This run uses the ASAP7 PDK with modified .lib files. The gates' delay, capacitance and power values were changed, so the results differ from those of the original ASAP7. The other PDK files (.lef, .gds, wire RC) are unchanged.

$ cat config.mk
export PLATFORM = asap7
export DESIGN_NAME = processor_debug_controller_flat
export DESIGN_NICKNAME = d
export VERILOG_FILES = /design/src/rtl/processor_debug_controller_pkg.sv /design/src/rtl/processor_debug_controller_if.sv /design/src/rtl/processor_debug_controller_run_counter.sv /design/src/rtl/processor_debug_controller.sv /design/src/flat_wrapper.sv
export SDC_FILE = /design/constraint.sdc
export NUM_CORES = 1
export LEC_CHECK = 0
export BUFFER_PORTS_ARGS = -buffer_cell BUFx2_ASAP7_75t_R
export CORE_UTILIZATION = 35
export CORNER = TC
export CTS_BUF_LIST = BUFx2_ASAP7_75t_R BUFx4_ASAP7_75t_R BUFx8_ASAP7_75t_R
export CTS_CLUSTER_DIAMETER = 5
export DETAILED_ROUTE_END_ITERATION = 8
export PLACE_DENSITY_LB_ADDON = 0.25
export SLEW_MARGIN = 0
export SYNTH_ARGS = -nofsm -noshare
export SYNTH_HDL_FRONTEND = slang
export SYNTH_SLANG_ARGS = --single-unit
export TC_NLDM_LIB_FILES = /design/modified/asap7sc7p5t_AO_RVT_TT_nldm_211120.lib /design/modified/asap7sc7p5t_INVBUF_RVT_TT_nldm_220122.lib /design/modified/asap7sc7p5t_OA_RVT_TT_nldm_211120.lib /design/modified/asap7sc7p5t_SIMPLE_RVT_TT_nldm_211120.lib /design/modified/asap7sc7p5t_SEQ_RVT_TT_nldm_220123.lib
$ cat constraint.sdc
# times in ps, capacitances in fF
create_clock -name clock -period 140 [get_ports clock]
set_input_delay 7 -clock clock [delete_from_list [all_inputs] [get_ports clock]]
set_output_delay 7 -clock clock [all_outputs]
set_load 5 [all_outputs]
$ cat src/rtl/processor_debug_controller_pkg.sv
// Shared op codes, controller states and limits for processor_debug_controller.
package processor_debug_pkg;

    typedef enum logic [1:0] {
        OP_STATUS      = 2'd0,
        OP_CONTINUE    = 2'd1,
        OP_READ_REG    = 2'd2,
        OP_READ_CYCLES = 2'd3
    } cmd_op_e;

    typedef enum logic [2:0] {
        IDLE,
        CONT_PULSE,
        WAIT_RUN,
        REG_SETUP,
        REG_CAPTURE,
        RESP
    } dbg_state_e;

    localparam logic [3:0]  DEBUG_REG_IP   = 4'd8;
    localparam int unsigned WAIT_RUN_GUARD = 4;

    // Register indices above the instruction pointer do not exist on the core.
    function automatic logic reg_is_readable(input logic [3:0] idx);
        return idx <= DEBUG_REG_IP;
    endfunction

endpackage

$ cat src/rtl/processor_debug_controller_if.sv
// Host command/response channel of the debug controller.
interface processor_debug_controller_if #(
    parameter int unsigned WORD_SIZE = 18
) ();
    logic                 cmd_valid;
    logic                 cmd_ready;
    logic [1:0]           cmd_op;
    logic [3:0]           cmd_reg;
    logic                 rsp_valid;
    logic                 rsp_ready;
    logic                 rsp_error;
    logic [WORD_SIZE-1:0] rsp_data;

    modport master (
        output cmd_valid, cmd_op, cmd_reg, rsp_ready,
        input  cmd_ready, rsp_valid, rsp_error, rsp_data
    );

    modport slave (
        input  cmd_valid, cmd_op, cmd_reg, rsp_ready,
        output cmd_ready, rsp_valid, rsp_error, rsp_data
    );
endinterface

$ cat src/rtl/processor_debug_controller_run_counter.sv
// Free-running count of cycles the processor spends executing (not halted).
module debug_run_counter #(
    parameter int unsigned WIDTH = 18
) (
    input  logic             clk_i,
    input  logic             rst_ni,
    input  logic             en_i,
    output logic [WIDTH-1:0] count_o
);
    logic [WIDTH-1:0] count_q;

    always_ff @(posedge clk_i or negedge rst_ni) begin
        if (!rst_ni) begin
            count_q <= '0;
        end else if (en_i) begin
            count_q <= count_q + WIDTH'(1);
        end
    end

    assign count_o = count_q;
endmodule

$ cat src/rtl/processor_debug_controller.sv
// Host-facing debug controller: status, continue, register read, run-cycle read.
// Optional run counter enabled by defining DEBUG_CTRL_CYCLE_COUNT_EN.
module processor_debug_controller
    import processor_debug_pkg::*;
#(
    parameter int unsigned WORD_SIZE = 18
) (
    input  logic                  clock,
    input  logic                  reset_n,
    processor_debug_controller_if.slave host,
    input  logic                  wait_for_continue,
    output logic                  wait_continue_execution,
    output logic                  debug_get_param,
    output logic [3:0]            debug_reg_addr,
    input  logic [WORD_SIZE-1:0]  debug_data_in,
    output logic                  halted
);
    localparam logic [1:0] WAIT_LAST = 2'(WAIT_RUN_GUARD - 1);

    dbg_state_e           state_q, state_d;
    logic [WORD_SIZE-1:0] data_q, data_d;
    logic                 err_q, err_d;
    logic [3:0]           addr_q, addr_d;
    logic [1:0]           wait_cnt_q, wait_cnt_d;
    logic                 halted_q;

`ifdef DEBUG_CTRL_CYCLE_COUNT_EN
    logic [WORD_SIZE-1:0] run_count;

    debug_run_counter #(.WIDTH(WORD_SIZE)) u_run_counter (
        .clk_i   (clock),
        .rst_ni  (reset_n),
        .en_i    (!wait_for_continue),
        .count_o (run_count)
    );
`endif

    always_ff @(posedge clock or negedge reset_n) begin
        if (!reset_n) begin
            state_q    <= IDLE;
            data_q     <= '0;
            err_q      <= 1'b0;
            addr_q     <= '0;
            wait_cnt_q <= '0;
            halted_q   <= 1'b0;
        end else begin
            state_q    <= state_d;
            data_q     <= data_d;
            err_q      <= err_d;
            addr_q     <= addr_d;
            wait_cnt_q <= wait_cnt_d;
            halted_q   <= wait_for_continue;
        end
    end

    always_comb begin
        state_d    = state_q;
        data_d     = data_q;
        err_d      = err_q;
        addr_d     = addr_q;
        wait_cnt_d = wait_cnt_q;
        case (state_q)
            IDLE: begin
                if (host.cmd_valid) begin
                    // Every rejected or immediate command answers on the next cycle.
                    state_d = RESP;
                    data_d  = '0;
                    err_d   = 1'b0;
                    case (cmd_op_e'(host.cmd_op))
                        OP_STATUS: data_d = WORD_SIZE'(halted_q);
                        OP_CONTINUE: begin
                            if (halted_q) state_d = CONT_PULSE;
                            else          err_d   = 1'b1;
                        end
                        OP_READ_REG: begin
                            if (halted_q && reg_is_readable(host.cmd_reg)) begin
                                state_d = REG_SETUP;
                                addr_d  = host.cmd_reg;
                            end else begin
                                err_d = 1'b1;
                            end
                        end
                        OP_READ_CYCLES: begin
`ifdef DEBUG_CTRL_CYCLE_COUNT_EN
                            data_d = run_count;
`else
                            err_d  = 1'b1;
`endif
                        end
                        default: err_d = 1'b1;
                    endcase
                end
            end
            CONT_PULSE: begin
                state_d    = WAIT_RUN;
                wait_cnt_d = '0;
            end
            WAIT_RUN: begin
                // A resume seen on the last guard cycle still counts as success.
                if (!wait_for_continue) begin
                    state_d = RESP;
                    err_d   = 1'b0;
                end else if (wait_cnt_q == WAIT_LAST) begin
                    state_d = RESP;
                    err_d   = 1'b1;
                end else begin
                    wait_cnt_d = wait_cnt_q + 2'd1;
                end
            end
            REG_SETUP: state_d = REG_CAPTURE;
            REG_CAPTURE: begin
                state_d = RESP;
                data_d  = debug_data_in;
                err_d   = 1'b0;
            end
            RESP: begin
                if (host.rsp_ready) state_d = IDLE;
            end
            default: state_d = IDLE;
        endcase
    end

    always_comb begin
        host.cmd_ready          = (state_q == IDLE) && reset_n;
        host.rsp_valid          = (state_q == RESP);
        host.rsp_data           = (state_q == RESP) ? data_q : '0;
        host.rsp_error          = (state_q == RESP) && err_q;
        wait_continue_execution = (state_q == CONT_PULSE);
        debug_get_param         = (state_q == REG_SETUP) || (state_q == REG_CAPTURE);
        debug_reg_addr          = debug_get_param ? addr_q : '0;
        halted                  = halted_q;
    end

endmodule
$ cat src/flat_wrapper.sv
// flat-port wrapper written by rule: the top's interface ports become plain ports
module processor_debug_controller_flat import processor_debug_pkg::*;
#(
    parameter int unsigned WORD_SIZE = 18
)
  (clock, reset_n, wait_for_continue, wait_continue_execution, debug_get_param, debug_reg_addr, debug_data_in, halted, host_cmd_valid, host_cmd_op, host_cmd_reg, host_rsp_ready, host_cmd_ready, host_rsp_valid, host_rsp_error, host_rsp_data);
  processor_debug_controller_if #(.WORD_SIZE(WORD_SIZE)) host_i ();
  input  logic clock;
  input  logic reset_n;
  input  logic wait_for_continue;
  output logic wait_continue_execution;
  output logic debug_get_param;
  output logic [3:0] debug_reg_addr;
  input  logic [WORD_SIZE-1:0] debug_data_in;
  output logic halted;
  input wire logic [$bits(host_i.cmd_valid)-1:0] host_cmd_valid;
  input wire logic [$bits(host_i.cmd_op)-1:0] host_cmd_op;
  input wire logic [$bits(host_i.cmd_reg)-1:0] host_cmd_reg;
  input wire logic [$bits(host_i.rsp_ready)-1:0] host_rsp_ready;
  output wire logic [$bits(host_i.cmd_ready)-1:0] host_cmd_ready;
  output wire logic [$bits(host_i.rsp_valid)-1:0] host_rsp_valid;
  output wire logic [$bits(host_i.rsp_error)-1:0] host_rsp_error;
  output wire logic [$bits(host_i.rsp_data)-1:0] host_rsp_data;
  assign host_i.cmd_valid = host_cmd_valid;
  assign host_i.cmd_op = host_cmd_op;
  assign host_i.cmd_reg = host_cmd_reg;
  assign host_i.rsp_ready = host_rsp_ready;
  assign host_cmd_ready = host_i.cmd_ready;
  assign host_rsp_valid = host_i.rsp_valid;
  assign host_rsp_error = host_i.rsp_error;
  assign host_rsp_data = host_i.rsp_data;
  processor_debug_controller #(.WORD_SIZE(WORD_SIZE)) u_core (.clock(clock), .reset_n(reset_n), .host(host_i), .wait_for_continue(wait_for_continue), .wait_continue_execution(wait_continue_execution), .debug_get_param(debug_get_param), .debug_reg_addr(debug_reg_addr), .debug_data_in(debug_data_in), .halted(halted));
endmodule
$ cat asap7_excerpts/config.mk
# From asap7/config.mk (excerpt)
# The design's config.mk overrides what is set with ?=.
export DONT_USE_CELLS          = *x1p*_ASAP7* *xp*_ASAP7*
export DONT_USE_CELLS          += SDF* ICG*
export PLACE_DENSITY ?= 0.60
export MIN_ROUTING_LAYER       ?= M2
export MIN_CLK_ROUTING_LAYER   ?= M4
export MAX_ROUTING_LAYER       ?= M7
$ cat asap7_excerpts/tech.lef
# From asap7/lef/asap7_tech_1x_201209.lef (excerpt)
LAYER M1
  TYPE ROUTING ;
  DIRECTION VERTICAL ;
  PITCH 0.036 ;
  WIDTH 0.018 ;
END M1
LAYER M2
  TYPE ROUTING ;
  DIRECTION HORIZONTAL ;
  WIDTH 0.018 ;
  PITCH 0.045 0.036 ;
END M2
LAYER M3
  TYPE ROUTING ;
  DIRECTION VERTICAL ;
  PITCH 0.036 ;
  WIDTH 0.018 ;
END M3
LAYER M4
  TYPE ROUTING ;
  DIRECTION HORIZONTAL ;
  PITCH 0.048 ;
  WIDTH 0.024 ;
END M4
LAYER M5
  TYPE ROUTING ;
  DIRECTION VERTICAL ;
  PITCH 0.048 ;
  WIDTH 0.024 ;
END M5
LAYER M6
  TYPE ROUTING ;
  DIRECTION HORIZONTAL ;
  PITCH 0.064 ;
  WIDTH 0.032 ;
END M6
LAYER M7
  TYPE ROUTING ;
  DIRECTION VERTICAL ;
  PITCH 0.064 ;
  WIDTH 0.032 ;
  TYPE ROUTING ;
  DIRECTION VERTICAL ;
END M7
# From asap7/lef/asap7sc7p5t_28_R_1x_220121a.lef (excerpt)
SITE asap7sc7p5t
  CLASS CORE ;
  SIZE 0.054 BY 0.270 ;
END asap7sc7p5t
$ cat asap7_excerpts/setRC.tcl
# From asap7/setRC.tcl (excerpt)
# Resistance in kohm and capacitance in fF, per um of wire. Final timing uses extracted values instead.
set_layer_rc -layer M2 -resistance 4.62311E-02 -capacitance 1.84542E-01
set_layer_rc -layer M3 -resistance 3.63251E-02 -capacitance 1.53955E-01
set_layer_rc -layer M4 -resistance 2.03083E-02 -capacitance 1.89434E-01
set_layer_rc -layer M5 -resistance 1.93005E-02 -capacitance 1.71593E-01
set_layer_rc -layer M6 -resistance 1.18619E-02 -capacitance 1.76146E-01
set_layer_rc -layer M7 -resistance 1.25311E-02 -capacitance 1.47030E-01
set_wire_rc -signal -resistance 3.23151E-02 -capacitance 1.73323E-01
set_wire_rc -clock -resistance 5.13971E-02 -capacitance 1.44549E-01
$ cat asap7_excerpts/modified/cells.lib
/* modified .lib: these are not the original PDK's values */
/* Excerpt of the modified library that the flow read. It holds, for a selection of cell families,
   the type with the most instances after synthesis of the first run. Some cells of the worst setup
   path after synthesis of the first run are included. Some of that path's arcs have their delay
   table, with only the index points near the path's slews and loads. Further tables are examples,
   with their first few index points only. Units and nominal conditions, the same in each file, are
   given once. Other cells, attributes and tables are omitted. */
/* /design/modified/asap7sc7p5t_AO_RVT_TT_nldm_211120.lib (modified) */
library (asap7sc7p5t_AO_RVT_TT_nldm_211120) {
  delay_model : table_lookup;
  capacitive_load_unit (1,ff);
  leakage_power_unit : "1pW";
  time_unit : "1ps";
  voltage_unit : "1V";
  nom_voltage : 0.7;
  lu_table_template (delay_template_7x7_x1) {
    variable_1 : input_net_transition;
    variable_2 : total_output_net_capacitance;
  }
  power_lut_template (power_template_7x7_x1) {
    variable_1 : input_transition_time;
    variable_2 : total_output_net_capacitance;
  }
  cell (AO22x1_ASAP7_75t_R) {
    area : 0.13122;
    leakage_power () {
      value : 121.739;
    }
    pin (Y) {
      direction : output;
      function : "(A1 * A2) + (B1 * B2)";
      timing () {
        related_pin : "A1";
        timing_sense : positive_unate;
        timing_type : combinational;
        cell_rise (delay_template_7x7_x1) {
          index_1 ("5, 10, 20");
          index_2 ("0.72, 1.44, 2.88");
          values ( \
            "19.139, 22.4073, 28.1154", \
            "20.2172, 23.4831, 29.1911", \
            "22.3193, 25.5777, 31.2884" \
          );
        }
      }
      internal_power () {
        related_pin : "B2";
        when : "(!A1 * !A2 * B1)";
        rise_power (power_template_7x7_x1) {
          index_1 ("5, 10, 20");
          index_2 ("0.72, 1.44");
          values ( \
            "0.145249, 0.151201", \
            "0.141288, 0.146633", \
            "0.134594, 0.138113" \
          );
        }
      }
    }
    pin (A1) {
      direction : input;
      capacitance : 0.44421;
    }
    pin (A2) {
      direction : input;
      capacitance : 0.486205;
    }
    pin (B1) {
      direction : input;
      capacitance : 0.472349;
    }
    pin (B2) {
      direction : input;
      capacitance : 0.503896;
    }
  }
}
/* /design/modified/asap7sc7p5t_INVBUF_RVT_TT_nldm_220122.lib (modified) */
library (asap7sc7p5t_INVBUF_RVT_TT_nldm_211120) {
  lu_table_template (delay_template_7x7_x1) {
    variable_1 : input_net_transition;
    variable_2 : total_output_net_capacitance;
  }
  cell (BUFx3_ASAP7_75t_R) {
    area : 0.08748;
    pin (Y) {
      direction : output;
      function : "A";
      timing () {
        related_pin : "A";
        timing_sense : positive_unate;
        timing_type : combinational;
        cell_fall (delay_template_7x7_x1) {
          index_1 ("5, 10");
          index_2 ("5.76, 11.52");
          values ( \
            "17.8741, 23.1276", \
            "19.2156, 24.487" \
          );
        }
      }
    }
    pin (A) {
      direction : input;
      capacitance : 0.560335;
    }
  }
  cell (BUFx6f_ASAP7_75t_R) {
    area : 0.1458;
    leakage_power () {
      value : 753.06;
    }
    pin (Y) {
      direction : output;
      function : "A";
      timing () {
        related_pin : "A";
        timing_sense : positive_unate;
        timing_type : combinational;
        cell_fall (delay_template_7x7_x1) {
          index_1 ("5, 10, 20, 40");
          index_2 ("5.76, 11.52, 23.04");
          values ( \
            "14.3024, 17.2726, 22.5745", \
            "15.7496, 18.7258, 24.0358", \
            "18.5483, 21.5249, 26.8222", \
            "23.3858, 26.4658, 31.8066" \
          );
        }
      }
    }
    pin (A) {
      direction : input;
      capacitance : 1.07055;
    }
  }
  cell (INVx1_ASAP7_75t_R) {
    area : 0.04374;
    leakage_power () {
      value : 60.3674;
    }
    pin (Y) {
      direction : output;
      function : "!A";
      timing () {
        related_pin : "A";
        timing_sense : negative_unate;
        timing_type : combinational;
        cell_rise (delay_template_7x7_x1) {
          index_1 ("5, 10, 20");
          index_2 ("0.72, 1.44, 2.88");
          values ( \
            "4.97315, 7.0857, 11.2144", \
            "6.26354, 8.36345, 12.4653", \
            "8.3471, 10.9934, 15.2385" \
          );
        }
      }
    }
    pin (A) {
      direction : input;
      capacitance : 0.781109;
    }
  }
}
/* /design/modified/asap7sc7p5t_OA_RVT_TT_nldm_211120.lib (modified) */
library (asap7sc7p5t_OA_RVT_TT_nldm_211120) {
  lu_table_template (delay_template_7x7_x1) {
    variable_1 : input_net_transition;
    variable_2 : total_output_net_capacitance;
  }
  cell (OAI21x1_ASAP7_75t_R) {
    area : 0.11664;
    leakage_power () {
      value : 260.558;
    }
    pin (Y) {
      direction : output;
      function : "(!A1 * !A2) + (!B)";
      timing () {
        related_pin : "A1";
        timing_sense : negative_unate;
        timing_type : combinational;
        cell_rise (delay_template_7x7_x1) {
          index_1 ("5, 10, 20");
          index_2 ("0.72, 1.44, 2.88");
          values ( \
            "6.09564, 7.77703, 11.1139", \
            "6.99067, 8.68893, 12.0469", \
            "8.84717, 10.6336, 14.0032" \
          );
        }
      }
    }
    pin (A1) {
      direction : input;
      capacitance : 1.17914;
    }
    pin (A2) {
      direction : input;
      capacitance : 1.00965;
    }
    pin (B) {
      direction : input;
      capacitance : 1.32573;
    }
  }
}
/* /design/modified/asap7sc7p5t_SIMPLE_RVT_TT_nldm_211120.lib (modified) */
library (asap7sc7p5t_SIMPLE_RVT_TT_nldm_211120) {
  lu_table_template (delay_template_7x7_x1) {
    variable_1 : input_net_transition;
    variable_2 : total_output_net_capacitance;
  }
  power_lut_template (power_template_7x7_x1) {
    variable_1 : input_transition_time;
    variable_2 : total_output_net_capacitance;
  }
  cell (AND2x2_ASAP7_75t_R) {
    area : 0.08748;
    leakage_power () {
      value : 136.305;
    }
    pin (Y) {
      direction : output;
      function : "(A * B)";
      timing () {
        related_pin : "A";
        timing_sense : positive_unate;
        timing_type : combinational;
        cell_rise (delay_template_7x7_x1) {
          index_1 ("5, 10");
          index_2 ("1.44, 2.88");
          values ( \
            "20.7989, 24.6342", \
            "22.0954, 25.9191" \
          );
        }
      }
    }
    pin (A) {
      direction : input;
      capacitance : 0.507492;
    }
    pin (B) {
      direction : input;
      capacitance : 0.552638;
    }
  }
  cell (NAND2x1_ASAP7_75t_R) {
    area : 0.08748;
    leakage_power () {
      value : 96.7096;
    }
    pin (Y) {
      direction : output;
      function : "(!A) + (!B)";
      timing () {
        related_pin : "A";
        timing_sense : negative_unate;
        timing_type : combinational;
        cell_rise (delay_template_7x7_x1) {
          index_1 ("5, 10");
          index_2 ("0.72, 1.44");
          values ( \
            "10.1696, 13.0745", \
            "11.8506, 14.8509" \
          );
        }
      }
    }
    pin (A) {
      direction : input;
      capacitance : 0.901067;
    }
    pin (B) {
      direction : input;
      capacitance : 0.901201;
    }
  }
  cell (NOR2x1_ASAP7_75t_R) {
    area : 0.08748;
    leakage_power () {
      value : 129.659;
    }
    pin (Y) {
      direction : output;
      function : "(!A * !B)";
      timing () {
        related_pin : "B";
        timing_sense : negative_unate;
        timing_type : combinational;
        cell_rise (delay_template_7x7_x1) {
          index_1 ("10, 20");
          index_2 ("2.88, 5.76");
          values ( \
            "13.5956, 21.9098", \
            "16.001, 24.3436" \
          );
        }
      }
      internal_power () {
        related_pin : "B";
        rise_power (power_template_7x7_x1) {
          index_1 ("5, 10");
          index_2 ("0.72, 1.44, 2.88");
          values ( \
            "0.33756, 0.344175, 0.348929", \
            "0.326858, 0.337037, 0.339861" \
          );
        }
      }
    }
    pin (A) {
      direction : input;
      capacitance : 0.971319;
    }
    pin (B) {
      direction : input;
      capacitance : 0.986665;
    }
  }
  cell (OR3x1_ASAP7_75t_R) {
    area : 0.08748;
    leakage_power () {
      value : 145.216;
    }
    pin (Y) {
      direction : output;
      function : "(A) + (B) + (C)";
      timing () {
        related_pin : "C";
        timing_sense : positive_unate;
        timing_type : combinational;
        cell_fall (delay_template_7x7_x1) {
          index_1 ("10, 20");
          index_2 ("1.44, 2.88");
          values ( \
            "24.1764, 28.5795", \
            "25.7182, 30.1031" \
          );
        }
      }
    }
    pin (A) {
      direction : input;
      capacitance : 0.544188;
    }
    pin (B) {
      direction : input;
      capacitance : 0.508817;
    }
    pin (C) {
      direction : input;
      capacitance : 0.50908;
    }
  }
  cell (TIEHIx1_ASAP7_75t_R) {
    area : 0.04374;
    leakage_power () {
      value : 0.990821;
    }
    pin (H) {
      direction : output;
      function : "1";
    }
  }
  cell (XNOR2x2_ASAP7_75t_R) {
    area : 0.16038;
    leakage_power () {
      value : 234.172;
    }
    pin (Y) {
      direction : output;
      function : "(A * B) + (!A * !B)";
      timing () {
        related_pin : "A";
        timing_sense : positive_unate;
        timing_type : combinational;
        when : "B";
        cell_rise (delay_template_7x7_x1) {
          index_1 ("5, 10");
          index_2 ("1.44, 2.88");
          values ( \
            "18.9925, 22.1977", \
            "19.9939, 23.1987" \
          );
        }
      }
    }
    pin (A) {
      direction : input;
      capacitance : 1.00183;
    }
    pin (B) {
      direction : input;
      capacitance : 0.968558;
    }
  }
}
/* /design/modified/asap7sc7p5t_SEQ_RVT_TT_nldm_220123.lib (modified) */
library (asap7sc7p5t_SEQ_RVT_TT_nldm_220123) {
  lu_table_template (delay_template_7x7) {
    variable_1 : input_net_transition;
    variable_2 : total_output_net_capacitance;
  }
  power_lut_template (passive_power_template_7x1) {
    variable_1 : input_transition_time;
  }
  cell (DFFASRHQNx1_ASAP7_75t_R) {
    area : 0.37908;
    leakage_power () {
      value : 565.568;
    }
    pin (QN) {
      direction : output;
      function : "IQN";
      timing () {
        related_pin : "CLK";
        timing_sense : non_unate;
        timing_type : rising_edge;
        cell_fall (delay_template_7x7) {
          index_1 ("5, 10");
          index_2 ("0.72, 1.44");
          values ( \
            "31.3898, 34.8798", \
            "32.4167, 35.9147" \
          );
        }
      }
    }
    pin (CLK) {
      direction : input;
      capacitance : 0.444383;
      internal_power () {
        when : "(!D * !RESETN * !SETN * !QN)";
        rise_power (passive_power_template_7x1) {
          index_1 ("5, 10");
          values ( \
            "0.365809, 0.361828" \
          );
        }
      }
    }
    pin (D) {
      direction : input;
      capacitance : 0.539212;
    }
    pin (RESETN) {
      direction : input;
      capacitance : 0.710198;
    }
    pin (SETN) {
      direction : input;
      capacitance : 1.03627;
    }
    ff (IQN,IQNN) {
      clear : "!SETN";
      clocked_on : "CLK";
      next_state : "!D";
      preset : "!RESETN";
    }
  }
}
(results with the modified .lib)
* Word level (Yosys, flattened, before mapping) *
Index checks and enable logic that the tools add are counted.

storage, ports and cells
  word-level logic and storage cells = 59
  output and inout port bits = 28
  input port bits = 29
  register bits after elaboration = 29

cells by class
  add/subtract/negate cells = 1
  reduce and logical (&&, ||, !) cells = 14
  multiplexer cells = 23
  equal/unequal tests = 14
  magnitude comparators = 1

operators with widths
  kind                   number
  $mux W18               2
  $pmux W18 S2           1
  $mux W3                6
  $pmux W3 S6            1
  $reduce_and A3 Y1      3
  $ne A2 B2 Y1 const B   4
  $eq A2 B2 Y1 const B   3
  $eq A3 B2 Y1 const B   2
  $eq A3 B3 Y1 const B   2
  $mux W1                6
  $pmux W1 S3            2
  $pmux W3 S2            1
  $le A4 B4 Y1 const B   1
  $mux W2                2
  $mux W4                1
  $pmux W2 S2            1
  $reduce_and A4 Y1      1
  $reduce_bool A2 Y1     2
  $eq A3 B1 Y1 const B   1
  $logic_and A1 B1 Y1    3
  $logic_not A3 Y1       1
  $ne A3 B2 Y1 const B   1
  $reduce_bool A3 Y1     1
  $add A2 B1 Y2 const B  1
  4 further kinds        4

* Logic depth before layout (Yosys ltp) *
Gate-level depths: netlist of the first run.

  depth in word-level cells = 6
  mapped depth = 6
  mapped depth without buffers = 4

* Least setup slack after synthesis of the first run *
Ideal clock, no wire load.

  path type = register -> output
  from = register u_core.state_q[2]
  to = output host_rsp_data[11]
  path buffers = 4
  arrival = 152.8 ps
  required time = 133.0 ps
  path slack = -19.8 ps
  stages on the path, launching flop included = 7
  cell sequence = DFFASRHQNx1 -> BUFx6f -> BUFx3 -> OR3x1 -> BUFx6f -> BUFx6f -> NOR2x1

on the way
  longest elaborated chain between the ends = 2

ends and longest elaborated chain
  element                 RTL line                           text
  start, declared         processor_debug_controller.sv:20   dbg_state_e state_q, state_d;
  start signal, assigned  processor_debug_controller.sv:47   state_q <= state_d;
  $eq A3 B3 Y1            processor_debug_controller.sv:126  host.rsp_data = (state_q == RESP) ? data_q : '0;
  $mux W18                processor_debug_controller.sv:126
  end, declared           flat_wrapper.sv:23                 output wire logic [$bits(host_i.rsp_data)-1:0] host_rsp_data;

No other way between the ends.

* Final worst setup path of the first run *
  from = register u_core.state_q[0]
  to = output host_rsp_data[14]

Same word-level chain as after synthesis.

* Use of the excerpt's cells after synthesis of the first run *
instances and area
  library cell      number  area of all instances (µm²)
  DFFASRHQNx1       29      10.993
  INVx1             28      1.225
  NOR2x1            26      2.274
  AO22x1            17      2.231
  OAI21x1           8       0.933
  OR3x1             5       0.437
  BUFx6f            4       0.583
  BUFx3             4       0.350
  NAND2x1           3       0.262
  AND2x2            2       0.175
  XNOR2x2           1       0.160
  TIEHIx1           1       0.044
  other types (20)  35      4.491
  all cells         163     24.159

* Slew, load and delay along the worst setup path after synthesis of the first run *
Ideal clock, no wire load.

start of the path
  path type = register -> output
  clock arrival at the launching flip-flop = 0.0 ps

arc by arc
  library cell  timing arc  edges         input transition (ps)  fanout  load (fF)  cell delay (ps)
  DFFASRHQNx1   CLK -> QN   rise -> fall  0.0                    1       1.07       32.1
  BUFx6f        A -> Y      fall -> fall  14.6                   6       6.13       17.2
  BUFx3         A -> Y      fall -> fall  9.3                    10      6.06       19.3
  OR3x1         C -> Y      fall -> fall  14.3                   2       1.85       26.1
  BUFx6f        A -> Y      fall -> fall  14.6                   10      9.93       19.2
  BUFx6f        A -> Y      fall -> fall  12.6                   10      9.84       18.6
  NOR2x1        B -> Y      fall -> rise  12.5                   1       5.00       20.3

end of the path
  arrival = 152.8 ps
  required time = 133.0 ps
  path slack = -19.8 ps

(results with the modified .lib)
==> results by group, run 1 <==
STA
  – RSZ-0062 raised after global routing: true
  – Highest clock rate: around 5.6 GHz
  – Hold Vio Cnt, Final: 0
  – Clock Skews: roughly 2.9 ps
  – Slew Viols, Final: 0
  – Slew HR: slightly below 80%
  – Fin crit share: 126.7%
  – Setup-failing EPs final: 54
  – Fin crit period: approximately 180 ps
  – Worst-Margin Slew: roughly 72 ps
  – Final Worst Setup Slack: -37.44 ps

Logic synthesis
  – Simple-gate portion of the synthesized area: about a fifth
  – Area leader, netlist: DFFASRHQNx1
  – Post-synth ARST share: 100.0%
  – Adder-cell share of the synthesized area: 0%
  – Netlist cell types: 32
  – Post-synthesis register bit count: 29
  – Mapped Cells: 163
  – Mapped Area: between 20 and 25 um2
  – Largest family of logic cells by synthesized area: compound AO/OA/AOI/OAI gates
  – XOR/XNOR share of the synthesized area: less than 1%
  – Synth area leaders: DFFASRHQNx1 46%, NOR2x1 9.4%, AO22x1 9.2%
  – Register area share after synthesis: between 40 and 50%
  – Avg Cell Area, Syn: ~0.15 um2
  – Post-synth top area share: between 40% and 50%
  – YS warnings: 1
  – Compound-Gate Fraction of Synth Area: about a quarter
  – Main synth FF type: DFFASRHQNx1

Placement
  – Final HPWL DP: around 390 um
  – Final Wtd Congestion: approximately 0.5
  – Input/output buffers: 56
  – Placed cell area: ~33 um2
  – Placed cells: around 320

Setup path
  – Reg-to-Reg End: u_core.addr_q[1]
  – Worst-path fanout max: 5
  – WS Path Type: flop to output pin
  – Setup crit end kind: output pin
  – Critical R2R Launch: u_core.state_q[0]
  – Critical Path RT: between 100 and 150 ps
  – Flop-to-flop setup slack: -31 ps
  – CP Launch Type: flop
  – FF-to-FF path depth: 8
  – Arr. time, crit path: 170 ps

Power
  – Maximum VDD drop: ~13 mV
  – PwrDens: 49,370 nW/um2
  – Leakage: around 0.064 uW

Routing
  – Routed vias/inst: ~5.4
  – Starting DRT DRC Count: 21
  – Via Count: ~2,000
  – Detail Route Antenna Nets: 0
  – DRC: 0
  – WL/cell: between 1 and 1.5 um
  – Routed wl M3: 270 um
  – M4 WL post-DR: about 43 um
  – Drt first pass iters: 4
  – Wl on M2: roughly 210 um
  – Final WL: 547 um

Finish
  – Post-Layout Cell Count: 373
  – Final net count: 342
  – Register area: 10.99 um2
  – Most frequent cells in the layout: 65 x BUFx2, 40 x BUFx6f, 29 x DFFASRHQNx1, 29 x TIEHIx1, 25 x INVx1
  – Share of layout cells above drive strength 1: between 60 and 70%
  – Design Area, Final: 41.01 um2
  – Area of the multi-input gates: 12.35 um2
  – Synthesis-to-finish area growth: 69.76%
  – Most common cell after layout, fill and taps aside: BUFx2
  – Fillcell total: between 300 and 400
  – # diodes: 0

Die
  – Number of I/O pins: 57
  – Die area: 106.3 um2
  – Initial Util: between 30% and 40%
  – FP Rows: 30
  – Core area: 66.92 um2
  – Die W: about 10 um
  – Chip height: 10.31 um

CTS
  – Root Buffer: BUFx2
  – Reg clk slew, reported paths: 21 ps
  – CTS Buf Count: 5
  – CTS Sinks: 29
  – CTS tree: done
  – Max clock buf depth: 2
  – H-tree depth: 2
  – Later-pin clock latency in the skew report: 37 ps

GRT
  – Total gr overflow: 0
  – Pin count of the biggest net entering global routing: 30
  – First-pass GRT wire length: 962 um
  – Vias in the first global route: 2,119
  – GRT Overall Usage: 6.855%

Run status
  – Failing checks: setup timing
  – Status: complete, but fails checks

Hold path
  – Hold wc startpoint: debug_data_in[6]
  – Hold Crit Depth: 3
  – Hold Path Sink: u_core.data_q[6]
  – Worst hold path type: primary input to flop

Run
  – Max cap viols: 0
[report_power, final]
part	internal (uW)	total [uW]	switching, uW
registers	512	619	107
logic	722	1290	566
clock network	42.3	117	75.0
total	1280	2020	749
[cells by family after synthesis]
group	count (synthesis)
AO/OA/AOI/OAI	46
AND/OR/NAND/NOR	47
other	1
buffers and inverters	39
XOR/XNOR	1
flip-flops	29
[what timing repair did]
action	in CTS	in global routing
hold buffers	30	0
setup buffers	7	5
gates resized for setup	111	10
hold endpoints to repair	53	0
setup endpoints to repair	53	55
gates cloned	2	0
pin swaps	22	8
[per-stage QoR]
stage          setup TNS (ps)  setup WS (ps)  total power (uW)  hold slack (ps)  utilization (%)
2_1_floorplan          -327.7         -13.18              1379           -5.698                -
3_3_place_gp           -259.8         -12.09              1570            16.91            49.85
3_5_place_dp           -288.2         -12.54              1578            16.79            49.85
4_1_cts                 -1367         -38.04              1972           0.9660            60.09
5_1_grt                 -1678         -45.01              2097           0.2580            61.29
6_report                -1377         -37.44              2025            3.370            61.29
[worst max path at each step]
stage | from | endpoint | slack [ps] | depth (start not counted)
floorplan | u_core.state_q[1] | debug_reg_addr[0] | -13 | 4
global placement | u_core.state_q[1] | u_core.state_q[2] | -12 | 4
detailed placement | u_core.state_q[1] | u_core.state_q[0] | -13 | 4
CTS | u_core.state_q[1] | host_rsp_data[14] | -38 | 5
global route | u_core.state_q[1] | host_rsp_data[14] | -45 | 5
finish | u_core.state_q[0] | host_rsp_data[14] | -37 | 5
[registers in the layout, summed over array words and instances, names as in the netlist]
signal and flops:
u_core.addr_q 4, u_core.state_q 3, u_core.data_q 18, u_core.err_q 1
u_core.halted 1, u_core.wait_cnt_q 2
[cell type report]
| type | instances | share of cell area [%] |
|---|---|---|
| multi-input cells | 94 | 30.11 |
| inverters | 29 | 3.306 |
| repair buffers | 125 | 31.25 |
| tie cells | 29 | 3.093 |
| flip-flops and latches | 29 | 26.80 |
| well taps | 60 | 4.266 |
| clock inverters | 1 | 0.1066 |
| clock buffers | 6 | 1.066 |
[routing by layer]
| layer | vias to the layer above | GRT usage, % | share of wire [%] |
|---|---|---|---|
| M1 | 808 | - | - |
| M6 | 0 | 0 | 0 |
| M7 | - | 0 | 0 |
| M3 | 110 | 13.84 | 49 |
| M5 | 0 | 2.648 | 4.9 |
| M4 | 29 | 2.582 | 7.9 |
| M2 | 1064 | 14.35 | 38 |
[cells in the mapped netlist (3+ instances only)]
master,n
BUFx3,4
INVx1,28
OAI21x1,8
DFFASRHQNx1,29
OA211x2,4
AO22x1,17
NAND2x1,3
NOR2x1,26
OA21x2,7
BUFx6f,4
OR3x1,5
[critical path: stages, from the launching register on]
cell	delay [ps]
DFFASRHQNx1	36
BUFx6f	17
OR3x2	35
BUFx6f	21
NOR2x2	8
BUFx6f	14
Power figures use the tool's default switching activity.
==> run 2, diff against run 1 <==
--- a/config.mk
+++ b/config.mk
@@ -5,6 +5,7 @@
 export SDC_FILE = /design/constraint.sdc
 export NUM_CORES = 1
 export LEC_CHECK = 0
+export ABC_AREA = 1
 export BUFFER_PORTS_ARGS = -buffer_cell BUFx2_ASAP7_75t_R
 export CORE_UTILIZATION = 35
 export CORNER = TC
(results with the modified .lib)
==> results by group, run 2 <==
Run status
  – Status: complete, but fails checks
  – Failing checks: setup timing

GRT
  – GRT Overall Usage: roughly 6.3%
  – First-pass GRT wire length: a little over 900 um
  – Vias in the first global route: roughly 2,100
  – Total gr overflow: 0
  – Pin count of the biggest net entering global routing: 30

CTS
  – Later-pin clock latency in the skew report: around 38 ps
  – CTS tree: done
  – Max clock buf depth: 2
  – Reg clk slew, reported paths: roughly 23 ps
  – H-tree depth: 2
  – Root Buffer: BUFx2
  – CTS Buf Count: 5
  – CTS Sinks: 29

Routing
  – Starting DRT DRC Count: 21
  – Via Count: 2,044
  – Routed vias/inst: just over 5
  – Detail Route Antenna Nets: 0
  – Routed wl M3: between 200 and 300 um
  – Drt first pass iters: 3
  – Final WL: between 500 and 600 um
  – DRC: 0
  – Wl on M2: ~200 um
  – WL/cell: around 1.3 um
  – M4 WL post-DR: ~47 um

Placement
  – Input/output buffers: 56
  – Final HPWL DP: between 400 and 500 um
  – Place WS: -19.82 ps
  – Placed cell area: between 30 and 40 um2
  – Placed cells: roughly 350
  – Final Wtd Congestion: approximately 0.5

STA
  – Worst-Margin Slew: between 60 and 70 ps
  – Slew Viols, Final: 0
  – Final Worst Setup Slack: -55.73 ps
  – WHS: around 2 ps
  – Fin crit share: 139.8%
  – Highest clock rate: a little over 5 GHz
  – Slew HR: about four fifths
  – Setup-failing EPs final: 55
  – Clock Skews: about 3.5 ps
  – Hold Vio Cnt, Final: 0
  – RSZ-0062 raised after global routing: true
  – Fin crit period: between 150 and 200 ps

Finish
  – Design Area, Final: 43.32 um2
  – Most common cell after layout, fill and taps aside: BUFx2
  – Top reg by flops: u_core.data_q
  – Post-Layout Cell Count: slightly above 400
  – Fillcell total: 392
  – Final core occ: 59.90%
  – Max reg flops: 18
  – Final net count: about 370
  – Most frequent cells in the layout: 71 x BUFx2, 40 x BUFx6f, 39 x INVx1
  – # diodes: 0
  – Synthesis-to-finish area growth: 64.78%
  – Share of layout cells above drive strength 1: around three fifths
  – Top flop regs: u_core.data_q (18), u_core.addr_q (4), u_core.state_q (3)

Logic synthesis
  – Avg Cell Area, Syn: approximately 0.14 um2
  – Mapped Area: about 26 um2
  – Main synth FF type: DFFASRHQNx1
  – Area leader, netlist: DFFASRHQNx1
  – Post-synth ARST share: 100.0%
  – Commonest cells in the synthesized netlist: 40 x INVx1, 29 x DFFASRHQNx1, 18 x NOR2x1, 18 x OAI21x1, 11 x NOR2x2
  – Post-synth top area share: between 40% and 50%
  – Post-synthesis register bit count: 29
  – Mapped Cells: 185
  – Netlist cell types: 27
  – Register area share after synthesis: between 40% and 50%
  – Most frequent cell after synthesis: INVx1
  – YS warnings: 1
  – Synth area leaders: DFFASRHQNx1 42%, OAI21x1 8.0%, INVx1 6.7%

Setup path
  – Worst setup path startpoint: u_core.state_q[1]
  – FF-to-FF path depth: 8
  – Setup crit end kind: output pin
  – Arr. time, crit path: 189 ps
  – CP Launch Type: flop
  – WS Path Type: flop to output pin
  – Reg-to-Reg End: u_core.state_q[2]
  – Flop-to-flop setup slack: -32 ps
  – Critical R2R Launch: u_core.state_q[1]
  – Critical Path RT: between 100 and 150 ps
  – Worst-path fanout max: 5

Die
  – FP Rows: 31
  – Core area: approximately 72 um2
  – Number of I/O pins: 57
  – Chip height: around 11 um
  – Die W: 10.67 um
  – Initial Util: between 30% and 40%
  – Die area: 113.8 um2

Hold path
  – Hold Path Sink: u_core.data_q[11]
  – Hold wc startpoint: debug_data_in[11]
  – Worst hold path type: primary input to flop
  – Hold Crit Depth: 3

Run
  – Max cap viols: 0

Power
  – Leakage: 0.06941 uW
  – PwrDens: 42,970 nW/um2
  – Maximum VDD drop: approximately 9.5 mV
[run 2: changes by cell type after synthesis, sizes merged, moves of 2 or more]
cell   previous run  this run
OA211             4         0
NAND2             4        18
OR3               5         2
NOR3              0         2
NOR2             26        29
INV              29        48
OR4               2         0
OAI21             8        18
NAND3             3         0
BUF              10         6
OA21              7         3
[run 2: through the flow]
step	power (uW)	TNS, ps
after floorplan	1263	-607.1
final	1861	-2047
after CTS	1861	-2173
after global placement	1447	-717.1
after detailed placement	1451	-727.8
after global routing	1926	-2455
[run 2: per-layer routing]
metal / track usage (%) / vias to the layer above / share of wire, %
M1: - / 852 / -
M4: 2.272 / 32 / 8.7
M3: 12.61 / 92 / 48
M6: 0 / 0 / 0
M2: 13.40 / 1068 / 37
M7: 0 / - / 0
M5: 2.776 / 0 / 5.7
[run 2: critical path: stages, from the launching register on]
cell,delay [ps]
DFFASRHQNx1,48
NAND2x2,21
NOR2x2,10
BUFx6f,13
OA21x2,22
NAND2x2,14
INVx2,6
BUFx6f,14
[run 2: worst max path at each step]
stage / to / slack (ps) / cells after the start
after global placement: debug_reg_addr[0] / -18 / 8
after detailed placement: debug_reg_addr[2] / -20 / 7
after CTS: debug_reg_addr[2] / -58 / 8
final: debug_reg_addr[2] / -56 / 7
after floorplan: host_rsp_data[11] / -24 / 6
after global routing: debug_reg_addr[2] / -66 / 8
[run 2: kinds of logic (layout without fill, tap and decap cells)]
logic type	after synthesis	after routing	share of synthesized area, %
compound gates	44	44	20.85
xor+xnor	1	1	0.6101
buf+inv	54	185	12.70
flops	29	29	41.82
other cells	1	29	0.1664
simple gates	56	56	23.85
[run 2: layout make-up]
type	instances	area, um2	share of cell area [%]
clock inverter	2	0.1166	0.2693
timing repair buffer	129	13.43	31.00
inverter	48	2.274	5.251
multi-input combinational	101	12.99	29.99
sequential	29	10.99	25.38
tie	29	1.268	2.928
tap	62	1.808	4.174
clock buffer	6	0.4374	1.010
[run 2: where the power goes]
group	switching, uW	internal, uW
Sequential	98.9	470
Clock	85.2	45.5
Combinational	528	634
Total	712	1150
[run 2: timing repair]
| item | CTS | global route |
|---|---|---|
| resized for setup | 109 | 8 |
| endpoints found under the setup margin | 55 | 55 |
| gates cloned | 1 | 0 |
| setup buffers | 12 | 5 |
| endpoints found under the hold margin | 54 | 5 |
| pin swaps | 34 | 10 |
| hold buffers | 30 | 5 |
==> run 3, diff against run 2 <==
--- a/config.mk
+++ b/config.mk
@@ -7,13 +7,13 @@
 export LEC_CHECK = 0
 export ABC_AREA = 1
 export BUFFER_PORTS_ARGS = -buffer_cell BUFx2_ASAP7_75t_R
-export CORE_UTILIZATION = 35
+export CORE_UTILIZATION = 49
 export CORNER = TC
 export CTS_BUF_LIST = BUFx2_ASAP7_75t_R BUFx4_ASAP7_75t_R BUFx8_ASAP7_75t_R
 export CTS_CLUSTER_DIAMETER = 5
 export DETAILED_ROUTE_END_ITERATION = 8
 export PLACE_DENSITY_LB_ADDON = 0.25
-export SLEW_MARGIN = 0
+export SLEW_MARGIN = 20
 export SYNTH_ARGS = -nofsm -noshare
 export SYNTH_HDL_FRONTEND = slang
 export SYNTH_SLANG_ARGS = --single-unit
(results with the modified .lib)
==> results by group, run 3 (synthesis results as in run 2) <==
Routing
  – Starting DRT DRC Count: 19
  – Detail Route Antenna Nets: 0
  – Routed vias/inst: 5.489
  – WL/cell: around 1.5 um
  – Final WL: ~600 um
  – Drt first pass iters: 3
  – DRC: 0
  – Via Count: roughly 2,200

CTS
  – CTS Sinks: 29
  – Later-pin clock latency in the skew report: 37 ps
  – Max clock buf depth: 2
  – CTS Buf Count: 5
  – H-tree depth: 2
  – Root Buffer: BUFx2
  – Reg clk slew, reported paths: roughly 24 ps
  – CTS tree: done

Setup path
  – CP Launch Type: flop
  – Critical Path RT: 133 ps
  – Worst-path fanout max: 6
  – CP peak stage delay: around 44 ps
  – CP Depth: 6
  – Critical path's most frequent cell: BUFx6f
  – CP max-delay cell: DFFASRHQNx1
  – WS Path Type: flop to output pin
  – Flop-to-flop setup slack: -41 ps
  – CP bufs+invs: 4
  – Crit-path cells: BUFx6f > AND3x4 > INVx4 > BUFx12f > NOR2x2 > BUFx6f
  – CP top delay family: buffers and inverters
  – Arr. time, crit path: 188 ps
  – FF-to-FF path depth: 9
  – Setup crit end kind: output pin

Finish
  – Share of layout cells above drive strength 1: between 50 and 60%
  – Post-Layout Cell Count: 395
  – Most common cell after layout, fill and taps aside: BUFx2
  – Final core occ: about 83%
  – # diodes: 0
  – Synthesis-to-finish area growth: 61.90%
  – Final net count: ~370
  – Area of the multi-input gates: ~13 um2
  – Most frequent cells in the layout: 68 x BUFx2, 39 x INVx1, 36 x BUFx6f
  – Max reg flops: 18
  – Top flop regs: u_core.data_q (18), u_core.addr_q (4), u_core.state_q (3)
  – Top reg by flops: u_core.data_q
  – Fillcell total: roughly 190
  – Register area: ~11 um2

Die
  – Number of I/O pins: 57
  – Chip height: 9.324 um
  – FP Rows: 26
  – Core area: approximately 51 um2
  – Initial Util: 51.37%
  – Die W: 9.324 um
  – Die area: between 80 and 90 um2

Placement
  – Final Wtd Congestion: 0.5158
  – Placed cells: between 300 and 400
  – Input/output buffers: 56
  – Final HPWL DP: approximately 400 um

STA
  – Worst-Margin Slew: approximately 70 ps
  – Clock Skews: about 3.6 ps
  – Fin crit period: roughly 200 ps
  – Fin Setup TNS: -1953 ps
  – Hold Vio Cnt, Final: 0
  – WHS: approximately 0.94 ps
  – Slew Viols, Final: 0
  – RSZ-0062 raised after global routing: true
  – Highest clock rate: 5.119 GHz
  – Slew HR: approximately four fifths
  – Final Worst Setup Slack: -55.34 ps
  – Setup-failing EPs final: 55
  – Fin crit share: 139.5%

Hold path
  – Worst hold path type: primary input to flop
  – Hold Crit Depth: 3

Run status
  – Failing checks: setup timing
  – Status: complete, but fails checks

Power
  – Maximum VDD drop: between 10 and 15 mV
  – Leakage: roughly 0.068 uW
  – PwrDens: between 40,000 and 50,000 nW/um2

GRT
  – First-pass GRT wire length: about 980 um
  – GRT Overall Usage: approximately 9%
  – Vias in the first global route: between 2,000 and 2,500
  – Total gr overflow: 0
  – Pin count of the biggest net entering global routing: 30

Run
  – Max cap viols: 0
[run 3: repair_timing]
| item | CTS | global route |
|---|---|---|
| setup buffers | 12 | 6 |
| hold buffers | 30 | 3 |
| pin swaps | 14 | 12 |
| hold endpoints to repair | 53 | 3 |
| gates resized for setup | 93 | 10 |
| setup endpoints to repair | 55 | 55 |
[run 3: worst reg2reg max path, stage delays in order, from the launching register on]
cell and delay (ps):
DFFASRHQNx1 44, BUFx6f 19, AND3x4 32, INVx4 12
BUFx3 17, BUFx3 14, NOR2x2 9, NOR2x1 9
INVx1 9, OAI21x1 7
[run 3: per-layer routing]
| metal | GRT usage [%] | wire length, um |
|---|---|---|
| M2 | 18.24 | 203 |
| M6 | 0 | 0 |
| M5 | 3.720 | 33 |
| M3 | 18.57 | 319 |
| M7 | 0 | 0 |
| M4 | 2.813 | 49 |
[run 3: power by group]
part / switching [uW] / internal, uW
logic: 542 / 581
registers: 96.6 / 470
clock network: 81.1 / 40.3
total: 720 / 1090
[run 3: cell type report]
type | count | area share, %
well taps | 52 | 3.563
repair buffers | 128 | 30.39
inverters | 48 | 5.481
flip-flops and latches | 29 | 25.83
clock buffers | 5 | 0.8565
clock inverters | 3 | 0.3426
multi-input cells | 101 | 30.56
tie cells | 29 | 2.980
[run 3: worst paths after layout]
path / start / end
min in group asynchronous: reset_n / u_core.addr_q[0]
worst min-delay path: debug_data_in[6] / u_core.data_q[6]
worst min register to register: u_core.wait_cnt_q[1] / u_core.wait_cnt_q[1]
worst max register to register: u_core.state_q[1] / u_core.state_q[1]
max in group asynchronous: reset_n / u_core.data_q[13]
worst max-delay path: u_core.state_q[1] / host_rsp_data[14]
[run 3: metrics by stage]
stage	power [uW]	worst slack (ps)	area [um2]
finish	1811	-55.34	42.56
global route	1863	-60.88	42.56
CTS	1760	-58.34	41.63
detailed placement	1427	-21.75	34.41
global placement	1420	-18.22	34.41
floorplan	1263	-23.81	27.69
